## config.mk

```make
export PLATFORM = asap7
export DESIGN_NAME = lc3_reg_file_flat
export DESIGN_NICKNAME = d
export VERILOG_FILES = /design/src/rtl/lc3_reg_file_if.sv /design/src/rtl/lc3_reg_file.sv /design/src/flat_wrapper.sv
export SDC_FILE = /design/constraint.sdc
export NUM_CORES = 1
export LEC_CHECK = 0
export BUFFER_PORTS_ARGS = -buffer_cell BUFx2_ASAP7_75t_R
export CAP_MARGIN = 40
export CORE_UTILIZATION = 35
export CORNER = TC
export DETAILED_ROUTE_END_ITERATION = 7
export PLACE_DENSITY = 0.57
export SYNTH_ARGS = -nofsm -noshare
export SYNTH_HDL_FRONTEND = slang
export SYNTH_SLANG_ARGS = --single-unit
```

## constraint.sdc

```tcl
# times in ps, capacitances in fF
create_clock -name Clk -period 973 [get_ports Clk]
set_clock_uncertainty 15 [all_clocks]
set_input_delay 194.6 -clock Clk [delete_from_list [all_inputs] [get_ports Clk]]
set_output_delay 194.6 -clock Clk [all_outputs]
set_load 1 [all_outputs]
```

## src/rtl/lc3_reg_file_if.sv

```systemverilog
// Bundle of the LC-3 register-file datapath, condition-code and dump handshake signals.
// The datapath/debug side drives through master; the register file attaches as slave.
interface lc3_reg_file_if #(
  parameter int WIDTH = 16
);
  logic             LD_REG;
  logic [2:0]       DR;
  logic [2:0]       SR1;
  logic [2:0]       SR2;
  logic [WIDTH-1:0] BUS_in;
  logic             LD_CC;
  logic [WIDTH-1:0] SR1_OUT;
  logic [WIDTH-1:0] SR2_OUT;
  logic             N;
  logic             Z;
  logic             P;
  logic             dump_start;
  logic             dump_ready;
  logic             dump_valid;
  logic [2:0]       dump_idx;
  logic [WIDTH-1:0] dump_data;
  logic             dump_busy;

  modport master (
    output LD_REG, DR, SR1, SR2, BUS_in, LD_CC, dump_start, dump_ready,
    input  SR1_OUT, SR2_OUT, N, Z, P, dump_valid, dump_idx, dump_data, dump_busy
  );

  modport slave (
    input  LD_REG, DR, SR1, SR2, BUS_in, LD_CC, dump_start, dump_ready,
    output SR1_OUT, SR2_OUT, N, Z, P, dump_valid, dump_idx, dump_data, dump_busy
  );
endinterface

```

## src/rtl/lc3_reg_file.sv

```systemverilog
// LC-3 register file R0-R7 with NZP codes and a valid/ready register dump engine.
// Optional macro REGFILE_BYPASS_EN forwards a same-cycle write to the read ports.
module lc3_reg_file #(
  parameter int WIDTH = 16
) (
  input logic           Clk,
  input logic           Reset,
  lc3_reg_file_if.slave rf
);
  typedef enum logic {IDLE = 1'b0, SEND = 1'b1} dump_state_t;

  dump_state_t      state_q, state_d;
  logic [2:0]       idx_q, idx_d;
  logic [WIDTH-1:0] data_q, data_d;
  logic [WIDTH-1:0] regs_q [8];
  logic             n_q, z_q, p_q;

  // A capture landing on the register being written must see the new value.
  function automatic logic [WIDTH-1:0] capture_value(
    input logic [2:0]       idx,
    input logic             ld,
    input logic [2:0]       dr,
    input logic [WIDTH-1:0] bus,
    input logic [WIDTH-1:0] stored
  );
    return (ld && (dr == idx)) ? bus : stored;
  endfunction

  always_ff @(posedge Clk or posedge Reset) begin
    if (Reset) begin
      for (int i = 0; i < 8; i++) regs_q[i] <= {WIDTH{1'b0}};
    end else if (rf.LD_REG) begin
      regs_q[rf.DR] <= rf.BUS_in;
    end
  end

  always_ff @(posedge Clk or posedge Reset) begin
    if (Reset) begin
      n_q <= 1'b0;
      z_q <= 1'b1;
      p_q <= 1'b0;
    end else if (rf.LD_CC) begin
      n_q <= rf.BUS_in[WIDTH-1];
      z_q <= (rf.BUS_in == {WIDTH{1'b0}});
      p_q <= !rf.BUS_in[WIDTH-1] && (rf.BUS_in != {WIDTH{1'b0}});
    end
  end

  always_ff @(posedge Clk or posedge Reset) begin
    if (Reset) begin
      state_q <= IDLE;
      idx_q   <= 3'd0;
      data_q  <= {WIDTH{1'b0}};
    end else begin
      state_q <= state_d;
      idx_q   <= idx_d;
      data_q  <= data_d;
    end
  end

  always_comb begin
    state_d = state_q;
    idx_d   = idx_q;
    data_d  = data_q;
    case (state_q)
      IDLE: begin
        if (rf.dump_start) begin
          state_d = SEND;
          idx_d   = 3'd0;
          data_d  = capture_value(3'd0, rf.LD_REG, rf.DR, rf.BUS_in, regs_q[0]);
        end else begin
          state_d = IDLE;
        end
      end
      SEND: begin
        // dump_valid is 1 throughout SEND, so ready alone marks an accept.
        if (rf.dump_ready) begin
          if (idx_q == 3'd7) begin
            state_d = IDLE;
            idx_d   = 3'd0;
          end else begin
            idx_d  = idx_q + 3'd1;
            data_d = capture_value(idx_q + 3'd1, rf.LD_REG, rf.DR, rf.BUS_in,
                                   regs_q[idx_q + 3'd1]);
          end
        end else begin
          state_d = SEND;
        end
      end
      default: begin
        state_d = IDLE;
        idx_d   = 3'd0;
      end
    endcase
  end

`ifdef REGFILE_BYPASS_EN
  assign rf.SR1_OUT = (rf.LD_REG && (rf.SR1 == rf.DR)) ? rf.BUS_in : regs_q[rf.SR1];
  assign rf.SR2_OUT = (rf.LD_REG && (rf.SR2 == rf.DR)) ? rf.BUS_in : regs_q[rf.SR2];
`else
  assign rf.SR1_OUT = regs_q[rf.SR1];
  assign rf.SR2_OUT = regs_q[rf.SR2];
`endif

  assign rf.N          = n_q;
  assign rf.Z          = z_q;
  assign rf.P          = p_q;
  assign rf.dump_valid = (state_q == SEND);
  assign rf.dump_busy  = (state_q == SEND);
  assign rf.dump_idx   = idx_q;
  assign rf.dump_data  = data_q;
endmodule

```

## src/flat_wrapper.sv

```systemverilog
// flat-port wrapper written by rule: the top's interface ports become plain ports
module lc3_reg_file_flat 
#(
  parameter int WIDTH = 16
)
  (Clk, Reset, rf_LD_REG, rf_DR, rf_SR1, rf_SR2, rf_BUS_in, rf_LD_CC, rf_dump_start, rf_dump_ready, rf_SR1_OUT, rf_SR2_OUT, rf_N, rf_Z, rf_P, rf_dump_valid, rf_dump_idx, rf_dump_data, rf_dump_busy);
  lc3_reg_file_if #(.WIDTH(WIDTH)) rf_i ();
  input logic Clk;
  input logic Reset;
  input wire logic [$bits(rf_i.LD_REG)-1:0] rf_LD_REG;
  input wire logic [$bits(rf_i.DR)-1:0] rf_DR;
  input wire logic [$bits(rf_i.SR1)-1:0] rf_SR1;
  input wire logic [$bits(rf_i.SR2)-1:0] rf_SR2;
  input wire logic [$bits(rf_i.BUS_in)-1:0] rf_BUS_in;
  input wire logic [$bits(rf_i.LD_CC)-1:0] rf_LD_CC;
  input wire logic [$bits(rf_i.dump_start)-1:0] rf_dump_start;
  input wire logic [$bits(rf_i.dump_ready)-1:0] rf_dump_ready;
  output wire logic [$bits(rf_i.SR1_OUT)-1:0] rf_SR1_OUT;
  output wire logic [$bits(rf_i.SR2_OUT)-1:0] rf_SR2_OUT;
  output wire logic [$bits(rf_i.N)-1:0] rf_N;
  output wire logic [$bits(rf_i.Z)-1:0] rf_Z;
  output wire logic [$bits(rf_i.P)-1:0] rf_P;
  output wire logic [$bits(rf_i.dump_valid)-1:0] rf_dump_valid;
  output wire logic [$bits(rf_i.dump_idx)-1:0] rf_dump_idx;
  output wire logic [$bits(rf_i.dump_data)-1:0] rf_dump_data;
  output wire logic [$bits(rf_i.dump_busy)-1:0] rf_dump_busy;
  assign rf_i.LD_REG = rf_LD_REG;
  assign rf_i.DR = rf_DR;
  assign rf_i.SR1 = rf_SR1;
  assign rf_i.SR2 = rf_SR2;
  assign rf_i.BUS_in = rf_BUS_in;
  assign rf_i.LD_CC = rf_LD_CC;
  assign rf_i.dump_start = rf_dump_start;
  assign rf_i.dump_ready = rf_dump_ready;
  assign rf_SR1_OUT = rf_i.SR1_OUT;
  assign rf_SR2_OUT = rf_i.SR2_OUT;
  assign rf_N = rf_i.N;
  assign rf_Z = rf_i.Z;
  assign rf_P = rf_i.P;
  assign rf_dump_valid = rf_i.dump_valid;
  assign rf_dump_idx = rf_i.dump_idx;
  assign rf_dump_data = rf_i.dump_data;
  assign rf_dump_busy = rf_i.dump_busy;
  lc3_reg_file #(.WIDTH(WIDTH)) u_core (.Clk(Clk), .Reset(Reset), .rf(rf_i));
endmodule
```

==> results of run 1 <==
[cells in the final DEF, fill, tap and decap left out, types with 3 or more instances in the layout]
| master | instances |
|---|---|
| INVx4_ASAP7_75t_R | 5 |
| OA211x2_ASAP7_75t_R | 192 |
| BUFx8_ASAP7_75t_R | 4 |
| OA21x2_ASAP7_75t_R | 146 |
| BUFx16f_ASAP7_75t_R | 17 |
| BUFx2_ASAP7_75t_R | 88 |
| AND2x2_ASAP7_75t_R | 20 |
| DFFASRHQNx1_ASAP7_75t_R | 151 |
| BUFx6f_ASAP7_75t_R | 3 |
| AO31x2_ASAP7_75t_R | 17 |
| OA31x2_ASAP7_75t_R | 16 |
| OR2x2_ASAP7_75t_R | 3 |
| AO21x1_ASAP7_75t_R | 117 |
| NOR2x1_ASAP7_75t_R | 52 |
| OR3x1_ASAP7_75t_R | 37 |
| OR4x1_ASAP7_75t_R | 22 |
| NAND2x1_ASAP7_75t_R | 277 |
| INVx1_ASAP7_75t_R | 115 |
| BUFx3_ASAP7_75t_R | 11 |
| TIEHIx1_ASAP7_75t_R | 151 |
| BUFx24_ASAP7_75t_R | 3 |
[stage by stage]
| step | util [%] | instance area [µm²] |
|---|---|---|
| after floorplan | - | 172 |
| final | 39.1 | 183 |
| after detailed placement | 37.6 | 176 |
| after global placement | 37.2 | 175 |
| after CTS | 39.1 | 183 |
| after global routing | 39.1 | 183 |
[power breakdown]
| group | leakage [nW] | internal (mW) | switching (mW) |
|---|---|---|---|
| Clock | 10.8 | 0.141 | 0.0876 |
| Sequential | 28.6 | 0.232 | 0.0534 |
| Combinational | 85.4 | 0.246 | 0.231 |
| Total | 125 | 0.618 | 0.372 |
[synthesized netlist by cell type, drive strengths merged]
cell type,number
NAND2,277
OA211,192
DFFASRHQN,151
OA21,146
BUF,128
AO21,119
INV,117
NOR2,52
OR3,37
OR4,22
AND2,20
AO31,17
OA31,16
OR2,3
AND3,2
AO32,2
NAND3,2
OR5,2
AOI22,1
OAI21,1
OAI22,1
TIEHI,1
XNOR2,1
XOR2,1
[final cells by class]
class / count / share of cell area [%]
inverter: 117 / 2.82
timing repair buffer: 104 / 5.08
clock buffer: 24 / 3.48
tap: 160 / 2.55
tie: 151 / 3.60
multi-input combinational: 914 / 50.8
clock inverter: 8 / 0.406
sequential: 151 / 31.2
[worst reg2reg max path, stage by stage (launching register included)]
cell	delay [ps]
DFFASRHQNx1_ASAP7_75t_R	75
INVx1_ASAP7_75t_R	100
AO31x2_ASAP7_75t_R	106
NOR2x1_ASAP7_75t_R	42
AO21x1_ASAP7_75t_R	28
OA31x2_ASAP7_75t_R	27
[cell families (layout without fill, tap and decap cells)]
logic type      after synthesis  in the layout  share of synthesized area (%)
buf+inv                     245            253                           9.00
simple gates                417            417                           22.4
xor+xnor                      2              2                          0.194
other cells                   1            151                         0.0265
flops                       151            151                           34.6
compound gates              495            495                           33.8
[sequential cells by signal (all words and copies together) (netlist names)]
name / cells
u_core.rf.P: 1
u_core.rf.N: 1
u_core.rf.Z: 1
u_core.rf.dump_busy: 1
u_core.regs_q: 128
u_core.rf.dump_data: 16
u_core.rf.dump_idx: 3
[worst paths after layout]
kind | from | endpoint | slack, ps | cells after the start
worst min register to register | u_core.rf.P | u_core.rf.P | 44 | 1
max in group asynchronous | Reset | u_core.regs_q[62] | 643 | 3
min in group asynchronous | Reset | u_core.regs_q[28] | 140 | 2
worst max register to register | u_core.rf.dump_busy | u_core.rf.dump_data[3] | 567 | 5
worst min-delay path | u_core.rf.P | u_core.rf.P | 44 | 1
worst max-delay path | rf_SR2[1] | rf_SR2_OUT[6] | 232 | 7
[metal layers]
metal / global-route usage [%] / vias up / wire [µm]
M4: 3.29 / 98 / 596
M6: 0 / 0 / 0
M5: 2.07 / 0 / 103
M2: 26.0 / 7758 / 1920
M3: 20.3 / 950 / 2370
M1: - / 4654 / -
M7: 0 / - / 0
==> metrics, run 1 <==
result of the run finished clean; Worst Path Max Fanout 81; Die Wd 23.7 µm; wire length of the first global-routing pass 7.13 mm; vias per inst 8.26; First DRT Iteration DRCs 364; Setup WS post-layout 232 ps; maximum clock frequency 1350 MHz; Cell Chain, Critical Path BUFx2 -> BUFx6f -> INVx1 -> OA211x2 -> OR3x1 -> OA21x2 -> BUFx2; number of slew-limit violations in the final report 0; Post-CTS Setup Inserts 0; classification of the worst-slack hold path reg2reg; Cell Area, Synth 165 µm²; Power Dens Cells 5410 nW/µm²; most repeated library cell on the critical path BUFx2_ASAP7_75t_R; remaining max-slew budget at the tightest pin 22.1%; critical path's slowest cell INVx1_ASAP7_75t_R; total die area 563 µm²; share of the cycle needed by the critical path after routing 76.2%; final hold violation count 0; total negative setup slack 0 ps; multi-input combinational cell area 93.2 µm²; Initial DRT Pass Iterations 4; largest incremental delay on the critical path 97 ps; CTS sink cnt 151; antenna viol nets, final 0; dpl cells 1597; overall power of the completed layout 0.991 mW; Clock Path Buffers 2; GPL Wtd Cong 0.595; total via count after detailed routing 13.5k; Max-cap violations 0; Lkg Pwr 125 nW; WP data arrival 532 ps; maximum number of pins on one net before global-route repair 92; transition time of the tightest slew-check pin 249 ps; post-layout net count 1487; worst endpoint required time 763 ps; post-synthesis cell count 1311; IO Count 87; Setup WS pre-CTS 274 ps; total congestion overflow after global routing 0; final-report setup violation count 0; DRC violations left 0; buffer and inverter count on the worst path 4; detailed placement HPWL 3.40 mm; count of cells resized by post-cts repair 0; unrepaired setup endpoints after global routing false; total area of sequential cells 57.2 µm²; Mean Syn Cell Area 0.126 µm²; core area 469 µm²; number of rows in the core area 80; Post-Route WL 4.99 mm; share of post-route cells with drive strength above 1 36.5%; cell family with the largest share of critical-path delay buffers and inverters; clock tree from TritonCTS built; worst vdd rail ir drop 2680 µV; Synth warnings 1; area leader, netlist DFFASRHQNx1_ASAP7_75t_R; starting utilization of the core area 35.3%; Filler Cell Count 2375; CTS clock-pin slew for the worst setup and hold paths 13 ps; number of clock buffers inserted by TritonCTS 17; Setup CP Type in2out; number of global-route vias before repair 11.0k; average routed wire per standard cell 3.06 µm; global router's overall resource usage 10.6%; final hold slack 44.1 ps; antenna diode count 0; die span in y 23.7 µm; flip-flop and latch count after synthesis 151; H-tree levels 4; share of the yosys chip area belonging to registers 34.6%; crit start category primary input; post-cts hold buffer count 0; P&R area growth vs syn 10.9%; cell types with the largest area share after synthesis DFFASRHQNx1_ASAP7_75t_R, NAND2x1_ASAP7_75t_R, OA211x2_ASAP7_75t_R, OA21x2_ASAP7_75t_R, AO21x1_ASAP7_75t_R; IO buf count 86; post-synth cell types 29; Post-Layout Cell Count 1629; post-route minimum period 741 ps; kind of capture point of the worst setup path output port; share of the synthesized area in the top cell type 34.6%; CTS root buffer BUFx8_ASAP7_75t_R; clock latency reported for the late side of the worst-skew pair 87 ps
(Power assumes the default switching activity.)
==> run 2: changes to the inputs <==
--- a/config.mk
+++ b/config.mk
@@ -5,12 +5,13 @@
 export SDC_FILE = /design/constraint.sdc
 export NUM_CORES = 1
 export LEC_CHECK = 0
+export ABC_AREA = 1
 export BUFFER_PORTS_ARGS = -buffer_cell BUFx2_ASAP7_75t_R
 export CAP_MARGIN = 40
 export CORE_UTILIZATION = 35
 export CORNER = TC
 export DETAILED_ROUTE_END_ITERATION = 7
-export PLACE_DENSITY = 0.57
+export PLACE_DENSITY = 0.59
 export SYNTH_ARGS = -nofsm -noshare
 export SYNTH_HDL_FRONTEND = slang
 export SYNTH_SLANG_ARGS = --single-unit
==> constraint.sdc (replaced) <==
# times in ps, capacitances in fF
create_clock -name Clk -period 650 [get_ports Clk]
set_clock_uncertainty 15 [all_clocks]
set_input_delay 130 -clock Clk [delete_from_list [all_inputs] [get_ports Clk]]
set_output_delay 130 -clock Clk [all_outputs]
set_load 1 [all_outputs]
==> run 2 against run 1 <==
Compared with the run above: final cell count grew 1.7%; highest routed layer unchanged; setup slack lost 97 ps; critical path depth shrank 2; routed wire length shrank 2.4%; sequential share of layout area shrank 0.15 points; count of clock-buffer cells in the layout grew 5; worst hold slack lost 2.2 ps; clock power grew 58%; largest power group unchanged; non-clock buffer count grew 16; register-to-register slack lost 370 ps; synthesized area shrank 0.89%.
==> metrics, run 2 <==
post-synthesis cell count 1316 (+0.38%); kind of capture point of the worst setup path output port; post-route minimum period 515 ps; detailed placement HPWL 3.07 mm (-9.9%); most numerous cell types in the synthesized netlist AO21x1_ASAP7_75t_R, NOR2x1_ASAP7_75t_R, DFFASRHQNx1_ASAP7_75t_R; Pint 0.897 mW (+45%); global router's overall resource usage 10.4% (-0.12 points); share of the yosys chip area belonging to registers 34.9% (+0.31 points); H-tree levels 4 (unchanged); P&R area growth vs syn 12.4%; Top reg by flops u_core.regs_q; post-synth cell types 24 (-17%); maximum number of pins on one net before global-route repair 152 (+65%); First DRT Iteration DRCs 336 (-7.7%); number of rows in the core area 79 (-1.3%); Synth warnings 1 (unchanged); Post-Route WL 4.87 mm (-2.4%); Filler Cell Count 2355 (-0.84%); vias per inst 7.90 (-4.4%); CTS root buffer BUFx8_ASAP7_75t_R; post-synthesis xor/xnor area fraction 0.196% (+0.0017 points); total negative setup slack 0 ps (unchanged); share of the synthesized area in the top cell type 34.9% (+0.31 points); GPL Wtd Cong 0.559 (-5.9%); Max-cap violations 0 (unchanged); Clk pwr share 22.4% (-0.7 points); most common cell in the netlist AO21x1_ASAP7_75t_R; Cell Area, Synth 164 µm² (-0.89%); Die Wd 23.6 µm (-0.41%); result of the run finished clean; Power Dens Cells 8770 nW/µm² (+62%); commonest cells after routing, fill and taps aside AO21x1_ASAP7_75t_R, NOR2x1_ASAP7_75t_R, DFFASRHQNx1_ASAP7_75t_R, TIEHIx1_ASAP7_75t_R, NAND2x1_ASAP7_75t_R; Simple-Gate Fraction of Synth Area 24.8% (+2.4 points); total net switching power 0.719 mW (+93%); worst vdd rail ir drop 6300 µV (+130%); most common cell after layout, fill and taps aside AO21x1_ASAP7_75t_R; global-route track usage on M3 20.5% (+0.15 points); share of synthesized cell area in full adder, half adder and majority cells 0% (unchanged); average routed wire per standard cell 2.94 µm (-4.1%); Post-Layout Cell Count 1657 (+1.7%); total die area 559 µm² (-0.82%); post-cts hold buffer count 0 (unchanged); dpl cells 1620 (+1.4%); CTS sink cnt 151 (unchanged); total congestion overflow after global routing 0 (unchanged); antenna viol nets, final 0 (unchanged); most used flip-flop cell after synthesis DFFASRHQNx1_ASAP7_75t_R; WP data arrival 370 ps (-161 ps); starting utilization of the core area 35.6% (+0.31 points); number of slew-limit violations in the final report 0 (unchanged); worst endpoint required time 505 ps (-258 ps); net switching share of the total power 44.5% (+6.9 points); area leader, netlist DFFASRHQNx1_ASAP7_75t_R; synthesized-area fraction occupied by ao, oa, aoi and oai cells 33.2% (-0.58 points); Worst Path Max Fanout 17 (-79%); remaining max-slew budget at the tightest pin 40.1% (+18 points); share of post-route cells with drive strength above 1 15.2% (-21 points); Mean Syn Cell Area 0.125 µm² (-1.3%); share of the cycle needed by the critical path after routing 79.3%; maximum clock frequency 1940 MHz; clock tree from TritonCTS built; crit start category primary input; IO buf count 86 (unchanged); antenna diode count 0 (unchanged); DRC violations left 0 (unchanged); die span in y 23.6 µm (-0.41%); total via count after detailed routing 13.1k (-2.7%); clock latency reported for the late side of the worst-skew pair 81 ps (-7 ps); flip-flop and latch count after synthesis 151 (unchanged); M4 layer usage reported by global route 3.27% (-0.024 points); proportion of register bits with asynchronous set or reset after synthesis 100% (unchanged); Logic pwr share 51.5% (+3.3 points); layer with the highest usage after global routing M2; unrepaired setup endpoints after global routing false; number of clock buffers inserted by TritonCTS 17 (unchanged); share of power burned in registers 26.1% (-2.7 points); Clock Path Buffers 2 (unchanged); CTS clock-pin slew for the worst setup and hold paths 12 ps (about the same); core area 461 µm² (-1.7%); classification of the worst-slack hold path reg2reg; count of cells resized by post-cts repair 0 (unchanged); largest family of logic cells by synthesized area compound AO/OA/AOI/OAI gates; wire length of the first global-routing pass 7.08 mm (-0.66%); Lkg Pwr 118 nW (-5.5%); cell types with the largest area share after synthesis DFFASRHQNx1_ASAP7_75t_R, AO21x1_ASAP7_75t_R, NOR2x1_ASAP7_75t_R, NAND2x1_ASAP7_75t_R, BUFx2_ASAP7_75t_R; Setup CP Type in2out; Initial DRT Pass Iterations 4 (unchanged); transition time of the tightest slew-check pin 192 ps (-57.6 ps); number of global-route vias before repair 11.5k (+3.9%); final hold violation count 0 (unchanged); overall power of the completed layout 1.62 mW (+63%); Post-CTS Setup Inserts 0 (unchanged); max reg flops 128 (unchanged); post-layout net count 1517 (+2.0%); M2 Track Usage GR 25.2% (-0.82 points); IO Count 87 (unchanged); final-report setup violation count 0 (unchanged)
-- run 2: cell types whose count changed in the layout (fill, tap and decap cells not counted), sizes merged, moves of 33 or more --
cell and change:
AOI21 +50, OA21 -81, NAND2 -139, NOR2 +163, NOR3 +34, OAI21 +65
INV -70, OA211 -192, AO21 +268, OR3 -33
-- run 2: final timing paths --
kind / start / to / slack (ps) / depth (start not counted)
min in group asynchronous: Reset / u_core.rf.N / 56 / 3
hold reg to reg: u_core.rf.N / u_core.rf.N / 42 / 1
setup reg to reg: u_core.rf.dump_idx[0] / u_core.rf.dump_data[3] / 198 / 9
max in group asynchronous: Reset / u_core.regs_q[123] / 408 / 4
hold / removal: u_core.rf.N / u_core.rf.N / 42 / 1
setup / recovery: rf_SR1[2] / rf_SR1_OUT[9] / 135 / 5
-- run 2: cells by family after synthesis --
family	after synthesis
flops	151
xor+xnor	2
other cells	1
simple gates	420
buf+inv	171
compound gates	571
-- run 2: cell type report --
class                   instances  area (µm²)  share of cell area, %
tie cells                     151        6.60                   3.59
well taps                     158        4.61                   2.50
multi-input cells             993        95.4                   51.8
inverters                      52        2.38                   1.29
flip-flops and latches        151        57.2                   31.1
repair buffers                120        10.4                   5.62
clock inverters                 3       0.219                  0.119
clock buffers                  29        7.41                   4.02
-- run 2: worst max-delay path, stage by stage --
cell and delay [ps]:
BUFx2_ASAP7_75t_R 50, INVx1_ASAP7_75t_R 94, AO21x1_ASAP7_75t_R 45, NAND2x1_ASAP7_75t_R 19
BUFx2_ASAP7_75t_R 24
-- run 2: stage by stage --
stage | utilization, % | hold WS, ps | worst slack (ps) | area, µm²
2_1_floorplan | - | 40.2 | 217 | 170
3_3_place_gp | 38.0 | 42.0 | 145 | 175
3_5_place_dp | 38.0 | 42.4 | 144 | 175
4_1_cts | 39.7 | 42.2 | 134 | 183
5_1_grt | 40.0 | 45.2 | 123 | 184
6_report | 40.0 | 41.9 | 135 | 184
-- run 2: per-layer routing --
layer	routed length [µm]	share of wire, %
M7	0	0
M6	0	0
M5	122	2.5
M4	569	12
M3	2330	48
M2	1850	38
-- run 2: power groups by stage --
stage	clock (mW)	combinational, mW	sequential (mW)
after floorplan	0	0.688	0.409
after global placement	0	0.813	0.426
after detailed placement	0	0.819	0.426
after CTS	0.365	0.821	0.422
after global routing	0.374	0.870	0.427
final	0.362	0.832	0.422
